===== src/rtl/dm_pkg.sv =====
// dm_pkg: size codes, requester ids and FSM states shared by dm_arbiter and dm_lane
package dm_pkg;
    localparam logic [1:0] SZ_BYTE = 2'b00;
    localparam logic [1:0] SZ_HALF = 2'b01;
    localparam logic [1:0] SZ_WORD = 2'b10;
    localparam logic REQ_CPU = 1'b0;
    localparam logic REQ_DBG = 1'b1;
    typedef enum logic [1:0] {IDLE, ACCESS, MERGE} dm_state_t;
endpackage


===== src/rtl/dm_lane.sv =====
// dm_lane: size-based load extraction and store insertion; code 11 behaves as a word
module dm_lane
    import dm_pkg::*;
(
    input  logic [1:0]  size,
    input  logic [31:0] dout,
    input  logic [31:0] merge_q,
    input  logic [31:0] wdata,
    output logic [31:0] ext,
    output logic [31:0] merged
);
    assign ext    = size == SZ_BYTE ? {24'h0, dout[7:0]}
                  : size == SZ_HALF ? {16'h0, dout[15:0]} : dout;
    assign merged = size == SZ_BYTE ? {merge_q[31:8], wdata[7:0]}
                  : size == SZ_HALF ? {merge_q[31:16], wdata[15:0]} : wdata;
endmodule


===== src/rtl/dm_arbiter.sv =====
// dm_arbiter: two-way arbiter and RMW sequencer in front of dm_1k.
// DM_SUBWORD_EN enables byte/half accesses (MERGE state, merge_q); otherwise every access is a word.
module dm_arbiter
    import dm_pkg::*;
#(
    parameter int STARVE_MAX = 4
)(
    input  logic        clk,
    input  logic        rst_n,
    input  logic        rq0_valid,
    output logic        rq0_ready,
    input  logic        rq0_we,
    input  logic [1:0]  rq0_size,
    input  logic [9:0]  rq0_addr,
    input  logic [31:0] rq0_wdata,
    output logic        rq0_rvalid,
    output logic [31:0] rq0_rdata,
    input  logic        rq1_valid,
    output logic        rq1_ready,
    input  logic        rq1_we,
    input  logic [1:0]  rq1_size,
    input  logic [9:0]  rq1_addr,
    input  logic [31:0] rq1_wdata,
    output logic        rq1_rvalid,
    output logic [31:0] rq1_rdata,
    output logic [9:0]  dm_addr,
    output logic [31:0] dm_din,
    output logic        dm_we,
    input  logic [31:0] dm_dout
);
    localparam int SW = $clog2(STARVE_MAX + 1);

    dm_state_t     state, state_d;
    logic [SW-1:0] starve_cnt;
    logic          id_q, we_q, sub, idle, acc, dbg_win, gnt0, gnt1, ld_done;
    logic [9:0]    addr_q;
    logic [31:0]   wdata_q, ext, merged, lane_merge;
    logic [1:0]    lane_size;

    assign idle    = state == IDLE;
    assign acc     = state == ACCESS;
    assign dbg_win = rq1_valid && (!rq0_valid || starve_cnt == SW'(STARVE_MAX));
    assign gnt1    = idle && dbg_win;
    assign gnt0    = idle && rq0_valid && !dbg_win;
    assign rq0_ready = gnt0;
    assign rq1_ready = gnt1;
    assign ld_done = acc && !we_q;

`ifdef DM_SUBWORD_EN
    logic [1:0]  size_q;
    logic [31:0] merge_q;
    assign lane_size  = size_q;
    assign lane_merge = merge_q;
    assign sub        = size_q == SZ_BYTE || size_q == SZ_HALF;
    always_ff @(posedge clk or negedge rst_n) begin
        if (!rst_n) begin
            size_q  <= SZ_WORD;
            merge_q <= '0;
        end else begin
            if (gnt0 || gnt1) size_q <= gnt1 ? rq1_size : rq0_size;
            if (acc && we_q && sub) merge_q <= dm_dout;
        end
    end
`else
    logic unused_size;
    assign unused_size = ^{rq0_size, rq1_size};
    assign lane_size   = SZ_WORD;
    assign lane_merge  = '0;
    assign sub         = 1'b0;
`endif

    dm_lane u_lane (
        .size    (lane_size),
        .dout    (dm_dout),
        .merge_q (lane_merge),
        .wdata   (wdata_q),
        .ext     (ext),
        .merged  (merged)
    );

    always_ff @(posedge clk or negedge rst_n) begin
        if (!rst_n) state <= IDLE;
        else        state <= state_d;
    end

    // Memory-side outputs decode registered state only, so reset silences them at once.
    always_comb begin
        state_d = idle ? ((gnt0 || gnt1) ? ACCESS : IDLE)
                : (acc && we_q && sub) ? MERGE : IDLE;
        dm_we   = (acc && we_q && !sub) || state == MERGE;
        dm_addr = idle ? '0 : addr_q;
        dm_din  = dm_we ? merged : '0;
    end

    always_ff @(posedge clk or negedge rst_n) begin
        if (!rst_n) begin
            starve_cnt <= '0;
            id_q       <= REQ_CPU;
            we_q       <= 1'b0;
            addr_q     <= '0;
            wdata_q    <= '0;
            rq0_rvalid <= 1'b0;
            rq1_rvalid <= 1'b0;
            rq0_rdata  <= '0;
            rq1_rdata  <= '0;
        end else begin
            if (idle) starve_cnt <= (gnt1 || !rq1_valid) ? '0 : gnt0 ? starve_cnt + 1'b1 : starve_cnt;
            if (gnt0 || gnt1) begin
                id_q    <= gnt1;
                we_q    <= gnt1 ? rq1_we : rq0_we;
                addr_q  <= gnt1 ? rq1_addr : rq0_addr;
                wdata_q <= gnt1 ? rq1_wdata : rq0_wdata;
            end
            rq0_rvalid <= ld_done && id_q == REQ_CPU;
            rq1_rvalid <= ld_done && id_q == REQ_DBG;
            if (ld_done && id_q == REQ_CPU) rq0_rdata <= ext;
            if (ld_done && id_q == REQ_DBG) rq1_rdata <= ext;
        end
    end
endmodule

===== config.mk =====
export PLATFORM = asap7
export DESIGN_NAME = dm_arbiter
export DESIGN_NICKNAME = d
export VERILOG_FILES = /design/src/rtl/dm_pkg.sv /design/src/rtl/dm_lane.sv /design/src/rtl/dm_arbiter.sv
export SDC_FILE = /design/constraint.sdc
export NUM_CORES = 1
export LEC_CHECK = 0
export ABC_AREA = 1
export BUFFER_PORTS_ARGS = -buffer_cell BUFx2_ASAP7_75t_R
export CORE_UTILIZATION = 37
export CORNER = WC
export CTS_CLUSTER_SIZE = 10
export DETAILED_ROUTE_END_ITERATION = 7
export PLACE_DENSITY = 0.65
export SYNTH_ARGS = -nofsm -noshare
export SYNTH_HDL_FRONTEND = slang
export SYNTH_SLANG_ARGS = --single-unit

===== constraint.sdc =====
# times in ps, capacitances in fF
create_clock -name clk -period 1110 [get_ports clk]
set_input_delay 0 -clock clk [delete_from_list [all_inputs] [get_ports clk]]
set_output_delay 0 -clock clk [all_outputs]
set_load 5 [all_outputs]

; ---- Word level (Yosys, flattened, before mapping)
; Index checks and enable logic that the tools add are counted.
; Widths: inputs -> output; s select.
[op_classes]
reduce_logical = 19
n_mux = 9
n_div = 0
addsub = 1
shift = 0
n_eq_ne = 3
order_cmp = 0
bitwise = 1
n_mul = 0
[ops]
columns = operator, count
row1 = $mux 32, 2
row2 = $mux 10, 2
row3 = $logic_and 1x1->1, 8
row4 = $mux 3, 2
row5 = $logic_not 1->1, 4
row6 = $logic_or 1x1->1, 4
row7 = $add 3x1->3 const B, 1
row8 = $eq 3x3->1 const B, 1
row9 = $mux 1, 3
row10 = $eq 2x1->1 const B, 1
row11 = $eq 2x2->1 const B, 1
row12 = $logic_not 2->1, 1
row13 = $reduce_and 2->1, 1
row14 = $reduce_bool 2->1, 1
row15 = $not 1->1, 1
[word_totals]
ram_bits = 0
romBits = 0
latchBits = 0
n_memories = 0
wordCells = 43
inputBits = 126
output_inout_bits = 111
reg_bits = 115

; ---- Depth between registers and ports, before layout
; Gate-level depths: netlist of the first run.
[depth]
ltp_word = 8
depth_mapped = 7
mapped_depth_nobuf = 6

; ---- Modules after synthesis
; Synthesis of the first run repeated with hierarchy kept, for this count alone.
[hier_totals]
cells_unflattened = 831
area_unflattened_um2 = 103.256
[by_module_without_submodules]
columns = mod, area_each_um2, n_inst, cells_each
row1 = dm_arbiter, 92.189, 1, 708
row2 = dm_lane, 11.066, 1, 123

; ---- Least setup slack after synthesis of the first run
; OpenSTA, ideal clock, no wires.
[synth_timing]
path_kind = register -> register
start = register starve_cnt[0]
end = register addr_q[0]
path_stages_with_launch = 7
path_buffers = 1
arrival_time_ps = 325.7
setup_ps = 36.7
setup_slack_ps = 747.7
synth_period_minus_slack_ps = 362.3
path_cell_list = DFFASRHQNx1 NAND2x1 OAI21x1 NAND3x2 BUFx4f NOR2x1 OAI21x1
[synth_between]
elab_chain_cells = 6
word_cells_on_any_way = 8
cone_classes = 1 x eq/ne / 1 x mux / 6 x reduce/logical
[synth_rtl]
columns = element, line_no
row1 = from (decl), dm_arbiter.sv:34  ; logic [SW-1:0] starve_cnt;
row2 = from (signal assigned), dm_arbiter.sv:107  ; if (idle) starve_cnt <= (gnt1 || !rq1_valid) ? '0 : gnt0 ? starve_cnt + 1'b1 : starve_cnt;
row3 = $eq 3x3->1 *, dm_arbiter.sv:42  ; assign dbg_win = rq1_valid && (!rq0_valid || starve_cnt == SW'(STARVE_MAX));
row4 = $logic_or 1x1->1 *, dm_arbiter.sv:42
row5 = $logic_and 1x1->1 *, dm_arbiter.sv:42
row6 = $logic_not 1->1, dm_arbiter.sv:44  ; assign gnt0 = idle && rq0_valid && !dbg_win;
row7 = $logic_and 1x1->1, dm_arbiter.sv:44
row8 = $logic_or 1x1->1, dm_arbiter.sv:108  ; if (gnt0 || gnt1) begin
row9 = to (signal assigned), dm_arbiter.sv:111  ; addr_q <= gnt1 ? rq1_addr : rq0_addr;
row10 = to (decl), dm_arbiter.sv:36  ; logic [9:0] addr_q;
; Mark *: on every way between the ends. The rest lies on a longest branch, timed or not.
; A chain may end at the register's enable or synchronous reset.

; ---- Worst setup path in the final report of the first run
[layout_timing]
start = register state[0]
end = register wdata_q[0]
[layout_between]
elab_chain_cells = 4
word_cells_on_any_way = 6
cone_classes = 1 x mux / 5 x reduce/logical
[layout_rtl]
columns = element, line_no
row1 = from (decl), dm_arbiter.sv:33  ; dm_state_t state, state_d;
row2 = from (signal assigned), dm_arbiter.sv:83  ; else state <= state_d;
row3 = $logic_not 2->1 *, dm_arbiter.sv:40  ; assign idle = state == IDLE;
row4 = $logic_and 1x1->1 (2 in a row), dm_arbiter.sv:44
row5 = $logic_or 1x1->1, dm_arbiter.sv:108
row6 = to (signal assigned), dm_arbiter.sv:112  ; wdata_q <= gnt1 ? rq1_wdata : rq0_wdata;
row7 = to (decl), dm_arbiter.sv:37  ; logic [31:0] wdata_q, ext, merged, lane_merge;
; Marked as above.

==> run metrics, run 1 <==
status finished, final reports clean; Multi-input gate area 38.3 sq um; Seq pwr share 0.317; Total GRT Usage 0.0882; Max Cap Viol 0; Port-buffer cells 232; Worst Setup End Kind register; nets 1594; worst hold path type in2reg; DR top layer M5; post-synth top area share 0.469; final WL 2.54 mm; Reg-to-Reg End wdata_q[0]; deepest clock path buffer count 2; unrepaired setup endpoints after global routing no; pre-CTS setup slack 416 ps; hold_sp rq0_valid; WL M2 920 um; Fill cells 1229; most frequent cells in the layout 666 x BUFx2, 143 x INVx1, 118 x NOR2x1; crit-path cells BUFx2 > OA21x2 > INVx2 > BUFx2 > NAND2x1 > OAI21x1 > BUFx2; startpoint types register; Critical path buffers and inverters 4; CP delay by family, top buffers and inverters; Static Leak 1590 nW; dpl hpwl 1.48 mm; top post-synthesis cells by area DFFASRHQNx1 47%, NOR2x1 11%, OAI21x1 11%; M3 WL 1.25 mm; CTS tree done; Hold-fix buffers, CTS 235; Reg clk slew, reported paths 24 ps; Worst R2R Start state[0]; Fin Clk Skew 9.12 ps; Final Worst Setup Slack 364 ps; P_int 291 uW; Clk pwr share 0.213; grt total ovfl 0; Syn Inst Count 707; Yosys top cell by area DFFASRHQNx1; Worst-Margin Slew 264 ps; worst hold slack 1.15 ps; via/cell ratio 5.55; Yosys cell types 20; H-tree Lvls 4; sequential area share after synthesis 0.469; fmax 1.34 GHz; Reg2Reg Setup Slack 364 ps; clock root buffer BUFx4; Hold EP starve_cnt[1]; final antenna-violating net count 0; Worst EP arrival 858 ps; initial drt markers 133; Final Non-Filler Cells 1597; maximum VDD drop 1.81 mV; Reg2Reg Depth 7; # IOs 237; Placed Area 114 sq um; register area 43.2 sq um; die span in x 17.8 um; final-report hold violation count 0; Rows 58; Hold Crit Depth 6; Initial Util 0.374; final setup fails 0; Slew Limit Fails 0; CP Data Required Time 1221 ps; Slew headroom 0.174; Worst Setup Path Type reg2reg; #FFs+latches synth 114; CP max stage cell DFFASRHQNx1; Avg Inst Size Synth 0.130 sq um; post-CTS setup buffer count 0; Warnings, synthesis 1; post-layout min period 746 ps; most used cell, CP BUFx2; vias 8869; Final Cell Area 151 sq um; clk sinks 114; vias in the first global route 7751; CP max stage delay 163 ps; period utilization 0.672; # placed instances 1137; worst-path fanout max 29; share of layout cells above drive strength 1 0.508; pin count of the biggest net entering global routing 66; Resize count post-CTS 0; routed len/inst 1.59 um; # DRC 0; ANT cells 0; Sw Ratio 0.399; DIE AREA 316 sq um; GP Congestion 0.529; most common cell after layout, fill and taps aside BUFx2; synthesized area 92.1 sq um; combinational power share 0.470; M4 WL 298 um; Area Overhead vs Synth 63.5%; total CTS buffers 17; power consumption 487 uW; P_sw 194 uW; Post-Route Utilization 0.612; First-pass DRT Iterations 3; core area 246 sq um; PwrDens 3230 nW/um^2; chip height 17.8 um; Worst-Skew Late Latency 123 ps; first-pass GRT wire length 3.67 mm; Setup TNS 0 ps
Yosys cell counts:
cell type / instances
NAND3x2: 1
NAND2x1: 79
AND2x2: 32
INVx1: 143
BUFx6f: 10
OA21x2: 1
TIEHIx1: 1
BUFx2: 15
OAI21x1: 88
DFFASRHQNx1: 114
AO21x1: 65
NOR2x1: 118
NAND2x2: 1
OR2x2: 12
AND3x1: 6
INVx2: 3
BUFx4f: 3
BUFx5: 5
OR3x1: 2
BUFx3: 8
state kept, by name (all words and copies together) (netlist names):
| register | cells |
|---|---|
| id_q | 1 |
| starve_cnt | 3 |
| rq1_rvalid | 1 |
| wdata_q | 32 |
| we_q | 1 |
| rq0_rvalid | 1 |
| state | 1 |
| addr_q | 10 |
| rq1_rdata | 32 |
| rq0_rdata | 32 |
final cells by class:
type | count | area share
clock inverter | 13 | 0.0110
tie | 114 | 0.0331
multi-input combinational | 405 | 0.254
clock buffer | 19 | 0.0240
sequential | 114 | 0.287
tap | 116 | 0.0225
inverter | 146 | 0.0428
timing repair buffer | 670 | 0.326
power by group through the flow:
stage | sequential (mW) | combinational [mW] | clock [mW]
3_5_place_dp | 0.156 | 0.191 | 0
2_1_floorplan | 0.153 | 0.145 | 0
4_1_cts | 0.154 | 0.214 | 0.106
5_1_grt | 0.156 | 0.239 | 0.109
3_3_place_gp | 0.155 | 0.191 | 0
6_report | 0.154 | 0.229 | 0.104
worst register-to-register path: cells and delay by family, from the launching register on:
kind	cells	stage delay, ps
buffers and inverters	4	364
AND/OR/NAND/NOR	1	56
flip-flops	1	163
AO/OA/AOI/OAI	2	151
cell families (layout without fill, tap and decap cells):
logic type,count (synthesis),in the layout,synth area share
AO/OA/AOI/OAI,154,154,0.174
flip-flops,114,114,0.469
other,1,114,0.000475
AND/OR/NAND/NOR,251,251,0.241
buffers and inverters,187,848,0.115
worst max path at each step:
| stage | start | end | slack (ps) | cells after the start |
|---|---|---|---|---|
| floorplan | starve_cnt[0] | addr_q[0] | 748 | 6 |
| global placement | state[0] | wdata_q[2] | 418 | 6 |
| detailed placement | state[0] | wdata_q[0] | 416 | 6 |
| CTS | state[0] | wdata_q[0] | 377 | 7 |
| global route | state[0] | wdata_q[3] | 337 | 7 |
| finish | state[0] | wdata_q[0] | 364 | 7 |
layer usage:
metal / GRT usage / vias up
M1: - / 3514
M2: 0.197 / 4645
M3: 0.173 / 611
M4: 0.0423 / 99
M5: 0.0222 / 0
M6: 0 / 0
M7: 0 / -
Power figures use the tool's default switching activity.
==> run 2, diff against run 1 <==
Settings changed: PLACE_DENSITY 0.65 to 0.67.
Clock period 1110 ps to 657 ps, I/O delays scaled along.
==> run 2 against run 1 <==
  * Final cell count is 0.19% higher
  * Clock skew is 1.5 ps lower
  * Utilization is 0.20 points higher
  * First-iteration DRC count is 14% higher
  * Maximum frequency is 40% higher
  * Critical path depth is 1 higher
  * Sequential power is 69% higher
  * Setup slack worse by 240 ps
  * Via count is 0.27% higher
  * Total power is 70% higher
  * Die area stayed put
  * Critical endpoint is now wdata_q[24]
  * Largest power group unchanged
==> run metrics, run 2 (same netlist as run 1, synthesis figures left out) <==
Final Cell Area 151 sq um; GP Congestion 0.528; CP Data Required Time 744 ps; Slew Limit Fails 0; period utilization 0.812; die span in x 17.8 um; Placed Area 115 sq um; Initial Util 0.374; Reg clk slew, reported paths 22 ps; Fin Clk Skew 7.66 ps; DIE AREA 316 sq um; share of layout cells above drive strength 1 0.509; total CTS buffers 17; worst hold path type in2reg; Worst EP arrival 621 ps; core area 246 sq um; post-CTS setup buffer count 0; initial drt markers 151; via/cell ratio 5.56; Resize count post-CTS 0; nets 1597; vias 8893; Slew headroom 0.172; chip height 17.8 um; fmax 1.87 GHz; Area Overhead vs Synth 64.0%; worst-path fanout max 30; ANT cells 0; Rows 58; Final Non-Filler Cells 1600; Worst-Skew Late Latency 122 ps; Worst-Margin Slew 265 ps; # DRC 0; vias in the first global route 7842; biggest regs rq0_rdata x32, rq1_rdata x32, wdata_q x32; Max Cap Viol 0; PwrDens 5460 nW/um^2; most common cell after layout, fill and taps aside BUFx2; clk sinks 114; unrepaired setup endpoints after global routing no; first-pass GRT wire length 3.71 mm; deepest clock path buffer count 2; Setup TNS 0 ps; startpoint types register; Port-buffer cells 232; Total GRT Usage 0.0886; CTS tree done; Static Leak 1600 nW; post-layout min period 534 ps; final setup fails 0; Worst Setup Path Type reg2reg; maximum VDD drop 2.89 mV; H-tree Lvls 4; final-report hold violation count 0; # IOs 237; dpl hpwl 1.51 mm; First-pass DRT Iterations 4; pin count of the biggest net entering global routing 72; Post-Route Utilization 0.614; final WL 2.63 mm; most frequent cells in the layout 663 x BUFx2, 143 x INVx1, 118 x NOR2x1; grt total ovfl 0; routed len/inst 1.64 um; final antenna-violating net count 0; # placed instances 1140; Worst Setup End Kind register; clock root buffer BUFx4; status finished, final reports clean
run 2: area by class of cell:
cell class,count,area [sq um]
clock buffer,19,3.65
fill,1160,94.9
inverter,146,6.44
sequential,114,43.2
timing repair buffer,673,49.6
multi-input combinational,405,38.3
tap,116,3.38
tie,114,4.99
clock inverter,13,1.65
run 2: timing repair:
action	CTS	global route
setup endpoints to repair	0	0
endpoints found under the hold margin	180	152
hold buffers	237	191
run 2: routing by layer:
layer  track usage  vias up  wire length (um)
M2           0.199     4632               908
M6               0        0                 0
M4          0.0454      113               326
M5          0.0257        2               101
M3           0.168      626              1290
M1               -     3520                 -
M7               0        -                 0
run 2: final timing paths:
check | startpoint | to | slack [ps] | cells after the start
setup / recovery | starve_cnt[0] | wdata_q[24] | 123 | 8
hold / removal | rq0_valid | starve_cnt[1] | 1 | 6
setup reg to reg | starve_cnt[0] | wdata_q[24] | 123 | 8
hold reg to reg | id_q | id_q | 110 | 2
max in group asynchronous | rst_n | rq1_rdata[25] | 554 | 6
min in group asynchronous | rst_n | addr_q[6] | 27 | 6
run 2: power by group:
group	switching [mW]	internal [mW]
Combinational	0.217	0.170
Sequential	0.0368	0.224
Clock	0.0780	0.0988
Total	0.331	0.493
run 2: stage by stage:
step | total power [mW] | setup WS [ps] | hold slack, ps
6_report | 0.826 | 123 | 1.47
2_1_floorplan | 0.503 | 295 | -28.2
3_3_place_gp | 0.584 | 178 | 37.3
4_1_cts | 0.803 | 123 | -91.7
3_5_place_dp | 0.586 | 174 | 37.5
5_1_grt | 0.855 | 103 | 0.704
run 2: critical path, cell delays in order (launching register included):
cell,delay [ps]
DFFASRHQNx1,112
NAND2x1,34
OAI21x1,40
NAND3x2,87
BUFx6f,81
NOR2x1,33
BUFx2,37
OAI21x1,17
BUFx2,29
==> run 3, diff against run 2 <==
Clock period 657 ps to 451 ps, I/O delays scaled along.
==> run 3 against run 2 <==
  * Maximum frequency increased by 21%
  * Die area did not move
  * Combinational power up 45%
  * Sequential power rose by 45%
  * Clock power up 56%
  * Setup slack got worse by 110 ps
  * Largest cell class unchanged
  * Final cell count is 0.88% higher
  * Largest power group unchanged
==> run metrics, run 3 (same netlist as run 1, synthesis figures left out) <==
biggest regs rq0_rdata x32, rq1_rdata x32, wdata_q x32; Fin Clk Skew 8.21 ps; CP max stage cell DFFASRHQNx1; worst hold slack 8.08 ps; chip height 17.8 um; Reg clk slew, reported paths 24 ps; fmax 2.26 GHz; # IOs 237; Worst EP arrival 529 ps; Port-buffer cells 232; Rows 58; DIE AREA 316 sq um; most frequent cells in the layout 665 x BUFx2, 143 x INVx1, 118 x NOR2x1; clk sinks 114; die span in x 17.8 um; Worst-Margin Slew 172 ps; Final Cell Area 153 sq um; CP delay by family, top buffers and inverters; Slew Limit Fails 0; routed len/inst 1.67 um; final setup fails 0; total CTS buffers 17; Slew headroom 0.463; vias 9150; M4 WL 326 um; Worst Setup End Kind register; core area 246 sq um; final-report hold violation count 0; Critical path buffers and inverters 3; status finished, final reports clean; worst hold path type in2reg; # DRC 0; Static Leak 1660 nW; M3 WL 1.33 mm; Max Cap Viol 0; PwrDens 7950 nW/um^2; final WL 2.69 mm; unrepaired setup endpoints after global routing yes; worst-path fanout max 31; Area Overhead vs Synth 66.3%; most common cell after layout, fill and taps aside BUFx2; initial drt markers 130; WL M2 953 um; clock root buffer BUFx4; CTS tree done; grt total ovfl 0; pin count of the biggest net entering global routing 60; GP Congestion 0.525; Total GRT Usage 0.0926; dpl hpwl 1.54 mm; Placed Area 116 sq um; period utilization 0.981; Worst-Skew Late Latency 121 ps; deepest clock path buffer count 2; vias in the first global route 7919; Initial Util 0.374; first-pass GRT wire length 3.84 mm; maximum VDD drop 4.00 mV; post-layout min period 442 ps; nets 1611; final antenna-violating net count 0; share of layout cells above drive strength 1 0.513; First-pass DRT Iterations 3; crit-path cells NAND2x1 > OAI21x1 > NAND3x2 > BUFx6f > NOR2x1 > BUFx2 > OAI21x1 > BUFx2; H-tree Lvls 4; startpoint types register; Worst Setup Path Type reg2reg; via/cell ratio 5.67; CP max stage delay 101 ps; CP Data Required Time 538 ps; ANT cells 0
## run 3: cell count changes in the layout (fill, tap and decap cells not counted), sizes merged
cell,change
CKINVDC,-2
BUF,+19
INV,-3
## run 3: power breakdown
| group | switching, mW | leakage (nW) | internal (mW) | total, mW |
|---|---|---|---|---|
| clock | 0.107 | 106 | 0.169 | 0.276 |
| combinational | 0.316 | 1290 | 0.244 | 0.562 |
| sequential | 0.0529 | 264 | 0.326 | 0.379 |
## run 3: area by class of cell
| type | instances | area, sq um |
|---|---|---|
| well taps | 116 | 3.38 |
| fillers | 1195 | 92.9 |
| tie cells | 114 | 4.99 |
| multi-input cells | 405 | 38.3 |
| repair buffers | 687 | 51.6 |
| clock buffers | 24 | 4.53 |
| inverters | 146 | 6.44 |
| clock inverters | 8 | 0.773 |
| flip-flops and latches | 114 | 43.2 |
## run 3: final timing paths
path	from	endpoint	slack, ps	cells past startpoint
worst min-delay path	rq1_addr[3]	addr_q[3]	8	7
min in group asynchronous	rst_n	rq1_rdata[5]	23	6
worst max-delay path	starve_cnt[1]	wdata_q[1]	9	8
worst max register to register	starve_cnt[1]	wdata_q[1]	9	8
worst min register to register	rq0_rdata[29]	rq0_rdata[29]	112	2
max in group asynchronous	rst_n	rq0_rdata[9]	352	6
## run 3: stage by stage
step,cells,setup slack [ps],power (mW),setup TNS [ps],util
floorplan,820,88.7,0.732,0,-
global placement,1152,48.0,0.856,0,0.471
detailed placement,1152,44.6,0.859,0,0.471
CTS,1426,-4.49,1.19,-4.49,0.566
global route,1614,-1.12,1.26,-2.10,0.623
finish,1614,8.77,1.22,0,0.623
## run 3: routing by layer
metal | share of wire | GRT usage | vias to the layer above
M4 | 0.12 | 0.0439 | 110
M6 | 0 | 0 | 0
M5 | 0.032 | 0.0250 | 0
M7 | 0 | 0 | -
M2 | 0.35 | 0.204 | 4827
M3 | 0.49 | 0.183 | 665
M1 | - | - | 3548
## run 3: timing repair
action,CTS,global route
pin swaps,0,2
endpoints found under the hold margin,168,131
hold buffers,238,182
setup buffers,4,5
gates cloned,0,1
gates resized for setup,7,5
endpoints found under the setup margin,24,25
## run 3: tightest hold or removal path, cell delays in order
cell and delay, ps:
BUFx2 23, BUFx2 26, BUFx2 27, NOR2x1 14
BUFx2 25, OAI21x1 12, BUFx2 26
